===== src/rtl/cache_refill_ctrl.sv =====
`default_nettype none
// ============================================================================
// Module   : cache_refill_ctrl
// Purpose  : Read-request controller in front of a 4-line x 4-word
//            direct-mapped cache with a 1-bit tag. A lookup that hits returns
//            the cached word. A lookup that misses fetches the whole line from
//            memory one word at a time, loads it into the cache over the
//            one-hot line-load bus, looks up again and returns the word.
//            First-lookup hits and misses are counted in saturating counters.
// Revision : 1.0  initial release
// ----------------------------------------------------------------------------
// Ports
//   clk, rst        clock; synchronous active-low reset
//   cpu_req/addr    read request, held with its address until cpu_ready
//   cpu_ready/rdata one-cycle completion pulse with registered read data
//   cache_tag/index/offset  lookup controls, taken from the latched address
//   cache_load_bus  one-hot line load (bit LINES-1-i loads line i)
//   cache_line_bus  fill data, line i word w in slot 4i+w counted from MSB
//   cache_hit/data  combinational lookup result from the cache
//   mem_req/addr    word read request to memory, held until mem_ack
//   mem_ack/rdata   memory word return
//   hit_cnt/miss_cnt saturating first-lookup statistics
// ============================================================================
module cache_refill_ctrl #(
  parameter  int WIDTH      = 32,
  parameter  int CACHE_SIZE = 16,
  parameter  int CNT_W      = 16,
  localparam int c_WORDS    = 4,
  localparam int c_LINES    = CACHE_SIZE / c_WORDS,
  localparam int c_OFF_W    = $clog2(c_WORDS),
  localparam int c_IDX_W    = $clog2(c_LINES),
  localparam int c_ADDR_W   = 1 + $clog2(CACHE_SIZE)
) (
  input  logic                          clk,
  input  logic                          rst,
  input  logic                          cpu_req,
  input  logic [c_ADDR_W-1:0]           cpu_addr,
  output logic                          cpu_ready,
  output logic [WIDTH-1:0]              cpu_rdata,
  output logic                          cache_tag,
  output logic [c_IDX_W-1:0]            cache_index,
  output logic [c_ADDR_W-2:0]           cache_offset,
  output logic [c_LINES-1:0]            cache_load_bus,
  output logic [WIDTH*CACHE_SIZE-1:0]   cache_line_bus,
  input  logic                          cache_hit,
  input  logic [WIDTH-1:0]              cache_data,
  output logic                          mem_req,
  output logic [c_ADDR_W-1:0]           mem_addr,
  input  logic                          mem_ack,
  input  logic [WIDTH-1:0]              mem_rdata,
  output logic [CNT_W-1:0]              hit_cnt,
  output logic [CNT_W-1:0]              miss_cnt
);

  localparam logic [CNT_W-1:0]   c_CNT_ONE   = {{(CNT_W-1){1'b0}}, 1'b1};
  localparam logic [c_OFF_W-1:0] c_OFF_ONE   = {{(c_OFF_W-1){1'b0}}, 1'b1};
  localparam logic [c_OFF_W-1:0] c_LAST_WORD = '1;

  typedef enum logic [2:0] {
    S_IDLE   = 3'd0,
    S_LOOKUP = 3'd1,
    S_FILL   = 3'd2,
    S_LOAD   = 3'd3,
    S_RESP   = 3'd4
  } state_t;

  state_t                         r_state;
  logic [c_ADDR_W-1:0]            r_addr;
  logic                           r_second;   // set for the lookup that follows a fill
  logic [c_OFF_W-1:0]             r_cnt;
  logic [c_WORDS-1:0][WIDTH-1:0]  r_buf;
  logic                           r_mem_req;
  logic                           r_ready;
  logic [WIDTH-1:0]               r_rdata;
  logic [c_LINES-1:0]             r_load_bus;
  logic [CNT_W-1:0]               r_hit_cnt;
  logic [CNT_W-1:0]               r_miss_cnt;

  logic [c_IDX_W-1:0]             w_index;
  logic [c_LINES-1:0]             w_load_onehot;

  assign w_index      = r_addr[c_ADDR_W-2:c_OFF_W];
  assign cache_tag    = r_addr[c_ADDR_W-1];
  assign cache_index  = w_index;
  assign cache_offset = r_addr[c_ADDR_W-2:0];
  assign mem_addr     = {r_addr[c_ADDR_W-1:c_OFF_W], r_cnt};

  assign cpu_ready      = r_ready;
  assign cpu_rdata      = r_rdata;
  assign mem_req        = r_mem_req;
  assign cache_load_bus = r_load_bus;
  assign hit_cnt        = r_hit_cnt;
  assign miss_cnt       = r_miss_cnt;

  // Line i is loaded by bit LINES-1-i, so the MSB selects line 0.
  always_comb begin
    w_load_onehot = '0;
    for (int i = 0; i < c_LINES; i++) begin
      if (w_index == i[c_IDX_W-1:0]) begin
        w_load_onehot[c_LINES-1-i] = 1'b1;
      end
    end
  end

  // The fill buffer appears only in the slot of the line being loaded; the
  // load bus is non-zero only during LOAD, so every slot is zero otherwise.
  for (genvar l = 0; l < c_LINES; l++) begin : g_line
    for (genvar w = 0; w < c_WORDS; w++) begin : g_word
      assign cache_line_bus[WIDTH*(CACHE_SIZE-(l*c_WORDS+w))-1 -: WIDTH] =
        r_load_bus[c_LINES-1-l] ? r_buf[w] : '0;
    end
  end

  always_ff @(posedge clk) begin
    if (!rst) begin
      r_state    <= S_IDLE;
      r_addr     <= '0;
      r_second   <= 1'b0;
      r_cnt      <= '0;
      r_buf      <= '0;
      r_mem_req  <= 1'b0;
      r_ready    <= 1'b0;
      r_rdata    <= '0;
      r_load_bus <= '0;
      r_hit_cnt  <= '0;
      r_miss_cnt <= '0;
    end else begin
      r_ready <= 1'b0;
      case (r_state)
        S_IDLE: begin
          if (cpu_req) begin
            r_addr   <= cpu_addr;
            r_second <= 1'b0;
            r_state  <= S_LOOKUP;
          end
        end

        S_LOOKUP: begin
          if (cache_hit) begin
            r_rdata <= cache_data;
            r_ready <= 1'b1;
            if (!r_second && !(&r_hit_cnt)) begin
              r_hit_cnt <= r_hit_cnt + c_CNT_ONE;
            end
            r_state <= S_RESP;
          end else begin
            // A miss on the post-fill lookup simply refills again.
            if (!r_second && !(&r_miss_cnt)) begin
              r_miss_cnt <= r_miss_cnt + c_CNT_ONE;
            end
            r_cnt     <= '0;
            r_mem_req <= 1'b1;
            r_state   <= S_FILL;
          end
        end

        S_FILL: begin
          if (r_mem_req) begin
            if (mem_ack) begin
              r_buf[r_cnt] <= mem_rdata;
              r_cnt        <= r_cnt + c_OFF_ONE;
              r_mem_req    <= 1'b0;       // one idle cycle after every ack
              if (r_cnt == c_LAST_WORD) begin
                r_load_bus <= w_load_onehot;
                r_state    <= S_LOAD;
              end
            end
          end else begin
            r_mem_req <= 1'b1;
          end
        end

        S_LOAD: begin
          r_load_bus <= '0;
          r_second   <= 1'b1;
          r_state    <= S_LOOKUP;
        end

        S_RESP: begin
          r_state <= S_IDLE;
        end

        default: begin
          r_state <= S_IDLE;
        end
      endcase
    end
  end

endmodule
`default_nettype wire


===== config.mk =====
export PLATFORM = ihp-sg13g2
export DESIGN_NAME = cache_refill_ctrl
export DESIGN_NICKNAME = d
export VERILOG_FILES = /design/src/rtl/cache_refill_ctrl.sv
export SDC_FILE = /design/constraint.sdc
export NUM_CORES = 1
export LEC_CHECK = 0
export ABC_AREA = 0
export BUFFER_PORTS_ARGS = -buffer_cell sg13g2_buf_4
export CORE_AREA = 20 20 237 240
export DETAILED_ROUTE_END_ITERATION = 12
export DIE_AREA = 0 0 257 260
export HOLD_SLACK_MARGIN = 0.05
export MAX_ROUTING_LAYER = Metal4
export PLACE_DENSITY_LB_ADDON = 0.08
export REMOVE_ABC_BUFFERS = 1
export SLEW_MARGIN = 10
export SYNTH_ARGS = -nofsm -noshare
export SYNTH_HDL_FRONTEND = slang
export SYNTH_SLANG_ARGS = --single-unit

===== constraint.sdc =====
create_clock -name clk -period 1.36 [get_ports clk]
set_clock_uncertainty 0.1 [all_clocks]
set_input_delay 0.136 -clock clk [delete_from_list [all_inputs] [get_ports clk]]
set_output_delay 0.136 -clock clk [all_outputs]
set_load 0.01 [all_outputs]

==> results of run 1 <==
[per-stage QoR]
step | setup WS (ns) | area, µm² | util (%) | std cells | hold WS (ns)
floorplan | -1.893 | 22870 | - | 1656 | 0.1225
global placement | 0.04066 | 34760 | 74.52 | 2568 | 0.1971
detailed placement | -0.1214 | 34780 | 74.56 | 2571 | 0.2023
CTS | -0.004530 | 37510 | 80.42 | 2683 | 0.06987
global route | -0.07618 | 38320 | 82.15 | 2698 | 0.09873
finish | 0.01512 | 38320 | 82.15 | 2698 | 0.1207
[Yosys cell counts (15+ instances only)]
cell type and instances:
nor2_1 25, buf_1 105, nand2b_1 137, buf_2 20
and2_1 526, o21ai_1 49, inv_1 25, dfrbpq_1 209
nor4_1 15, a21oi_1 183, nand4_1 16, nand2_1 179
nor3_1 20
[path summary, 6_finish.rpt]
path / end / slack (ns)
worst max register to register: r_buf[62] / 0.02
worst min-delay path: hit_cnt[5] / 0.12
worst max-delay path: r_buf[62] / 0.02
worst min register to register: cpu_rdata[2] / 0.21
[layer usage]
| layer | vias to the layer above | routed length [µm] | share of wire, % |
|---|---|---|---|
| Metal2 | 7102 | 43600 | 53 |
| Metal4 | 0 | 3499 | 4.2 |
| Metal3 | 454 | 35800 | 43 |
| Metal5 | - | 0 | 0 |
| Metal1 | 7263 | - | - |
[registers in the layout, indices dropped and copies added, names as in the netlist, 2 cells and up]
signal and count:
cache_load_bus 4, cpu_rdata 32, hit_cnt 16, miss_cnt 16
r_addr 5, r_buf 128, r_cnt 2, r_state 3
[critical path: cells and delay by family, from the launching register on]
| kind | cells | cell delay, ns |
|---|---|---|
| DFF | 1 | 0.19 |
| AOI/OAI and AO/OA | 1 | 0.07 |
| and+or+nand+nor | 3 | 0.39 |
| buffers and inverters | 4 | 0.46 |
[cell type report]
type / instances / area [µm²] / share of cell area, %
timing repair buffer: 1007 / 13850 / 36.16
sequential: 209 / 10250 / 26.74
tie: 209 / 1517 / 3.959
inverter: 25 / 136.1 / 0.3551
clock buffer: 34 / 1433 / 3.741
clock inverter: 1 / 5.443 / 0.01421
multi-input combinational: 1213 / 11120 / 29.03
[logic make-up after synthesis]
logic type / after synthesis / share of synthesized area, %
AOI/OAI and AO/OA: 242 / 9.843
buffers and inverters: 174 / 6.825
DFF: 209 / 44.94
muxes: 14 / 1.115
other: 1 / 0.03185
and+or+nand+nor: 957 / 37.25
[repair_timing]
action / in CTS / in global routing
gates resized for setup: 30 / 133
setup buffers: 6 / 16
setup endpoints to repair: 166 / 317
endpoints found under the hold margin: 168 / 0
pin swaps: 1 / 22
hold buffers: 71 / 0
[report_power, final]
group	switching (µW)	internal [µW]	total, µW
Clock	1810	3350	5170
Combinational	390	368	758
Sequential	33.1	8400	8430
==> impl_metrics.json, run 1 <==
{
  "wire_per_inst_um": 30.73,
  "antenna-diode-count": 0,
  "die_width_um": 257,
  "first_global_vias": 14461,
  "finalHoldViolations": 0,
  "worst_pin_slew_ns": 0.2434,
  "max_freq_ghz": 0.7436,
  "pwr_density_cell_mw_per_mm2": 374.6,
  "max-vdd-ir-drop_mv": 10.40,
  "start_util_pct": 48.85,
  "finalSetupViolCount": 0,
  "post-route-min-period_ns": 1.345,
  "clock_sinks": 209,
  "port_buffers": 667,
  "worstHoldStart": "cache_hit",
  "status": "complete, no violations",
  "clk_pin_slew_ns": 0.03,
  "cts_buffers": 32,
  "nWellTaps": 0,
  "drv_fanout": 0,
  "synthTopCellsByArea": "dfrbpq_1 45%, and2_1 21%, a21oi_1 7.3%, nand2_1 5.7%, nand2b_1 5.5%",
  "slew_headroom_pct": 90.29,
  "antenna_found_initial": 0,
  "hold_path_class": "primary input to register",
  "wl_um": 82900,
  "synth-seq-cells": 209,
  "dr.first_iter.drc_count": 815,
  "critical-path-max-stage-delay_ns": 0.19,
  "use_metal4_pct": 0.8521,
  "clockBufferDepth": 3,
  "h-tree-depth": 2,
  "area_delta_synth_final_pct": 68.18,
  "yosys_warnings": 1,
  "layout_commonest_cell": "buf_4",
  "netlist_area_mm2": 0.02278,
  "use_metal3_pct": 23.45,
  "n_fill_cell": 1871,
  "netlist_instances": 1597,
  "synth_area_per_cell_um2": 14.27,
  "firstDrtPassIters": 6,
  "vias": 14819,
  "dp_hpwl_um": 65060,
  "finalPower_uw": 14350,
  "crit_required_ns": 1.43,
  "busiest_layer": "Metal2",
  "drive_gt1_share_pct": 32.69,
  "crit_arrival_ns": 1.42,
  "r2r_cells": 8,
  "cp_cell_sequence": "nand2b_2 > buf_2 > buf_1 > nor4_2 > buf_4 > buf_2 > nand2_1 > a21oi_1",
  "cp_slowest_cell": "dfrbpq_2",
  "cpMostUsedCell": "buf_2",
  "synth_top_cell_area_share_pct": 44.94,
  "crit_start": "r_state[0]",
  "netlist.top_cell.by_area": "dfrbpq_1",
  "end_kind": "register",
  "worst-setup-path-type": "register to register",
  "clock_latency_ns": 0.30,
  "synth_cell_type_count": 30,
  "grt_first_pass_wirelength_um": 118500,
  "drtAntennaViolNets": 0,
  "fin_crit_sh_pct": 98.89,
  "r2r-start": "r_state[0]",
  "yosysSeqAreaShare_pct": 44.94,
  "boundaryPins": 668,
  "cts_tree": "done",
  "gp_congestion": 0.7761,
  "p_leak_uw": 0.9144,
  "grt_usage_pct": 21.39,
  "max_cap_viol_count": 0,
  "grt_start_max_net_pins": 9,
  "die_y_um": 260,
  "synth_flop_cell": "dfrbpq_1",
  "timing.setup.tns_ns": 0,
  "root_buffer": "buf_8",
  "fp-row-count": 57,
  "start_kind": "register",
  "dieArea_mm2": 0.06682,
  "final_max_slew_viol_count": 0,
  "holdPathStages": 4,
  "drcViolationCount": 0,
  "use_metal2_pct": 39.34,
  "core_mm2": 0.04664,
  "most-common-layout-cells": "696 x buf_4, 526 x and2_1, 209 x tiehi",
  "grt-ovfl-total": 0,
  "rsz0062_at_grt": "yes",
  "viasPerCell": 5.493,
  "final_nets": 2771,
  "cp_max_fo": 5
}
Power figures use the tool's default switching activity.
==> run 2: changes to the inputs <==
Settings changed: SETUP_SLACK_MARGIN set to 0.1.
==> impl_metrics.json, run 2 (same netlist as run 1, synthesis figures left out) <==
{
  "first_global_vias": 14542,
  "antenna-diode-count": 0,
  "dieArea_mm2": 0.06682,
  "pwr_density_cell_mw_per_mm2": 346.4,
  "violations": "setup timing",
  "slew_headroom_pct": 88.60,
  "fin_ws_ns": -0.02681,
  "regArea_mm2": 0.01026,
  "worst_pin_slew_ns": 0.2859,
  "die_width_um": 257,
  "viasPerCell": 5.819,
  "clockBufferDepth": 3,
  "pre_cts_slack_ns": -0.1214,
  "cts_tree": "done",
  "multi_input_area_mm2": 0.01151,
  "finalHoldViolations": 0,
  "final_nets": 2805,
  "end_kind": "register",
  "hold_path_class": "primary input to register",
  "grt_usage_pct": 21.47,
  "cp_cell_sequence": "nand2b_1 > nor2_2 > buf_8 > buf_1 > buf_1 > nand2_1 > a21oi_1",
  "drv_fanout": 0,
  "dp_cells": 2571,
  "largest_register_ffs": 128,
  "core_mm2": 0.04664,
  "clk_pin_slew_ns": 0.03,
  "worst-setup-path-type": "register to register",
  "boundaryPins": 668,
  "rsz0062_at_grt": "yes",
  "max_freq_ghz": 0.7211,
  "drcViolationCount": 0,
  "critical-path-max-stage-delay_ns": 0.26,
  "dr.first_iter.drc_count": 1108,
  "gp_congestion": 0.7761,
  "wire_per_inst_um": 34.06,
  "most-common-layout-cells": "640 x buf_4, 507 x and2_1, 209 x tiehi",
  "h-tree-depth": 2,
  "cts_buffers": 32,
  "drive_gt1_share_pct": 37.88,
  "vias": 15897,
  "max_cap_viol_count": 0,
  "grt-ovfl-total": 0,
  "antenna_found_initial": 0,
  "firstDrtPassIters": 5,
  "hold_ws_ns": 0.07456,
  "layout_commonest_cell": "buf_4",
  "max-vdd-ir-drop_mv": 8.847,
  "clock_latency_ns": 0.30,
  "final_area_mm2": 0.04166,
  "finalSetupViolCount": 1,
  "crit_required_ns": 1.41,
  "drtAntennaViolNets": 0,
  "status": "finished with violations",
  "cpMostUsedCell": "buf_1",
  "post-route-min-period_ns": 1.387,
  "grt_start_max_net_pins": 9,
  "placed_area_mm2": 0.03478,
  "grt_first_pass_wirelength_um": 119200,
  "root_buffer": "buf_8",
  "nWellTaps": 0,
  "p_leak_uw": 0.8712,
  "cp_slowest_cell": "nand2b_1",
  "fp-row-count": 57,
  "wl_um": 93060,
  "n_fill_cell": 1368,
  "timing.setup.tns_ns": -0.02681,
  "start_kind": "register",
  "final_cells": 2732,
  "fin_crit_sh_pct": 102.0,
  "cp_max_fo": 7,
  "dp_hpwl_um": 65060,
  "clock_sinks": 209,
  "port_buffers": 667,
  "top_register": "r_buf",
  "crit_arrival_ns": 1.44,
  "die_y_um": 260,
  "final_max_slew_viol_count": 0,
  "area_delta_synth_final_pct": 82.87,
  "start_util_pct": 48.85
}
## run 2: routing by layer
layer	wire [µm]	global-route usage (%)
Metal4	5866	0.6150
Metal3	38460	23.57
Metal5	0	-
Metal2	48740	39.68
## run 2: cell type report
cell class,instances,share of cell area [%]
Timing Repair Buffer,1041,40.32
Tie cell,209,3.641
Inverter,25,0.3310
Clock inverter,1,0.01306
Sequential cell,209,24.63
Clock buffer,34,3.440
Multi-Input combinational cell,1213,27.63
## run 2: worst paths after layout
kind,from,endpoint,slack (ns),depth (start not counted)
worst max-delay path,r_state[1],cpu_rdata[4],-0.03,7
worst min register to register,cpu_rdata[0],cpu_rdata[0],0.21,2
worst min-delay path,cache_hit,hit_cnt[14],0.07,5
worst max register to register,r_state[1],cpu_rdata[4],-0.03,7
## run 2: per-stage QoR
stage / total power (µW) / util [%]
after floorplan: 8705 / -
after global placement: 9039 / 74.52
after detailed placement: 9052 / 74.56
after CTS: 14280 / 82.20
after global routing: 14680 / 89.33
final: 14430 / 89.33
## run 2: where the power goes
| part | switching (µW) | internal, µW |
|---|---|---|
| logic | 425 | 381 |
| clock network | 1840 | 3350 |
| registers | 34.8 | 8400 |
## run 2: timing repair
action	4_1_cts	5_1_grt
resized for setup	148	366
pin swaps	9	65
setup buffers	17	38
endpoints found under the hold margin	168	4
hold buffers	70	1
setup endpoints to repair	527	511
## run 2: worst max-delay path: cells and delay by family, from the launching register on
family	cells	cell delay, ns
DFF	1	0.20
buffers and inverters	3	0.32
AOI/OAI and AO/OA	1	0.13
and+or+nand+nor	3	0.48
==> run 3: changes to the inputs <==
Settings changed: CORE_AREA 20 20 237 240 to 17 17 234 237, DIE_AREA 0 0 257 260 to 0 0 251 254.
==> impl_metrics.json, run 3 (same netlist as run 1, synthesis figures left out) <==
{
  "hold_ws_ns": 0.08796,
  "clock_latency_ns": 0.30,
  "nWellTaps": 0,
  "boundaryPins": 668,
  "pwr-share-seq_pct": 58.8,
  "cpMostUsedCell": "nand4_1",
  "end_kind": "register",
  "cp_slowest_cell": "dfrbpq_1",
  "final_nets": 2777,
  "worst_pin_slew_ns": 0.2552,
  "wl_um": 84410,
  "viasPerCell": 5.571,
  "crit_arrival_ns": 1.37,
  "finalPower_uw": 14350,
  "combPwrFrac_pct": 5.4,
  "die_y_um": 254,
  "core_mm2": 0.04664,
  "fin_crit_sh_pct": 96.92,
  "most-common-layout-cells": "669 x buf_4, 516 x and2_1, 209 x tiehi",
  "top_register": "r_buf",
  "holdPathStages": 4,
  "layout_commonest_cell": "buf_4",
  "status": "complete, no violations",
  "dp_hpwl_um": 63460,
  "h-tree-depth": 2,
  "power.internal_uw": 12120,
  "grt_usage_pct": 21.73,
  "fp-row-count": 57,
  "worstHoldStart": "rst",
  "die_width_um": 251,
  "port_buffers": 667,
  "drive_gt1_share_pct": 35.21,
  "drv_fanout": 0,
  "pwr_density_cell_mw_per_mm2": 360.8,
  "area_delta_synth_final_pct": 74.52,
  "reg2reg_to": "hit_cnt[14]",
  "drcViolationCount": 0,
  "final_max_slew_viol_count": 0,
  "grt_start_max_net_pins": 9,
  "largest_register_ffs": 128,
  "p_leak_uw": 0.9137,
  "start_kind": "register",
  "dr.first_iter.drc_count": 960,
  "firstDrtPassIters": 5,
  "wire_per_inst_um": 31.22,
  "grt-ovfl-total": 0,
  "cts_buffers": 32,
  "p_sw_share_pct": 15.49,
  "dieArea_mm2": 0.06375,
  "hold_path_class": "primary input to register",
  "finalHoldViolations": 0,
  "finalSetupViolCount": 0,
  "antenna-diode-count": 0,
  "root_buffer": "buf_8",
  "max_cap_viol_count": 0,
  "slew_headroom_pct": 89.82,
  "fin_ws_ns": 0.04189,
  "antenna_found_initial": 0,
  "placed_area_mm2": 0.03454,
  "start_util_pct": 48.85,
  "n_fill_cell": 1586,
  "rrSetupSlack_ns": 0.04,
  "max-vdd-ir-drop_mv": 11.45,
  "vias": 15064,
  "cp_cell_sequence": "nand4_1 > buf_1 > nor2_2 > nand4_1 > a221oi_1",
  "p_switching_uw": 2223,
  "critical-path-max-stage-delay_ns": 0.25,
  "clk_pin_slew_ns": 0.03,
  "r2r_cells": 5,
  "crit_required_ns": 1.41,
  "clockBufferDepth": 3,
  "timing.setup.tns_ns": 0,
  "pwr-share-clk_pct": 35.9,
  "first_global_vias": 14628,
  "drtAntennaViolNets": 0,
  "max_freq_ghz": 0.7587,
  "grt_first_pass_wirelength_um": 117000,
  "hold_end": "miss_cnt[1]",
  "rsz0062_at_grt": "yes",
  "clock_sinks": 209,
  "pre_cts_slack_ns": -0.04568,
  "cts_tree": "done",
  "gp_congestion": 0.7720,
  "final_area_mm2": 0.03976,
  "worst-setup-path-type": "register to register",
  "post-route-min-period_ns": 1.318,
  "cp_max_fo": 6,
  "r2r-start": "hit_cnt[11]"
}
## run 3: cell types whose count changed in the layout (fill, tap and decap cells not counted), moves of 9 or more
cell / previous run / this run
a21oi_1: 153 / 168
a21oi_2: 30 / 15
and2_1: 507 / 516
and2_2: 19 / 10
buf_16: 76 / 44
buf_4: 640 / 669
buf_8: 132 / 105
nand2_1: 137 / 168
nand2_2: 42 / 11
## run 3: worst max-delay path by stage
stage / from / endpoint / slack (ns) / depth (start not counted)
finish: hit_cnt[11] / hit_cnt[14] / 0.04 / 5
global route: hit_cnt[11] / hit_cnt[14] / -0.05 / 5
CTS: r_state[0] / r_buf[9] / 0.08 / 7
detailed placement: mem_ack / r_buf[114] / -0.05 / 7
global placement: mem_ack / r_buf[76] / 0.04 / 7
floorplan: r_state[0] / r_buf[32] / -1.89 / 4
## run 3: power groups by stage
stage                     registers [µW]  clock network [µW]  logic, µW
after global placement              8490                   0        541
after CTS                           8430                5140        702
final                               8430                5150        768
after detailed placement            8500                   0        551
after global routing                8430                5360        821
after floorplan                     8500                   0        203
## run 3: final cells by class
| cell class | count | area [µm²] | share of cell area (%) |
|---|---|---|---|
| tie | 209 | 1517 | 3.815 |
| multi-input combinational | 1213 | 11240 | 28.28 |
| clock buffer | 34 | 1433 | 3.605 |
| sequential | 209 | 10270 | 25.82 |
| timing repair buffer | 1013 | 15160 | 38.12 |
| clock inverter | 1 | 5.443 | 0.01369 |
| inverter | 25 | 137.9 | 0.3468 |
## run 3: critical path: cells and delay by family, from the launching register on
family	cells	cell delay, ns
flip-flops	1	0.25
AO/OA/AOI/OAI	1	0.18
AND/OR/NAND/NOR	3	0.47
buffers and inverters	1	0.16
## run 3: repair_timing
item,CTS,global route
endpoints found under the setup margin,552,552
endpoints found under the hold margin,166,1
pin swaps,7,23
hold buffers,70,1
setup buffers,11,26
resized for setup,127,241
## run 3: layer usage
metal | track usage, % | wire length, µm | vias to the layer above
Metal2 | 38.70 | 43720 | 7177
Metal3 | 24.63 | 36430 | 592
Metal4 | 1.187 | 4262 | 0
Metal1 | - | - | 7295
Metal5 | - | 0 | -
## run 3: metrics by stage
step           util (%)  cells
5_1_grt           85.25   2704
3_3_place_gp      74.00   2558
2_1_floorplan         -   1656
4_1_cts           81.14   2677
6_report          85.25   2704
3_5_place_dp      74.05   2561
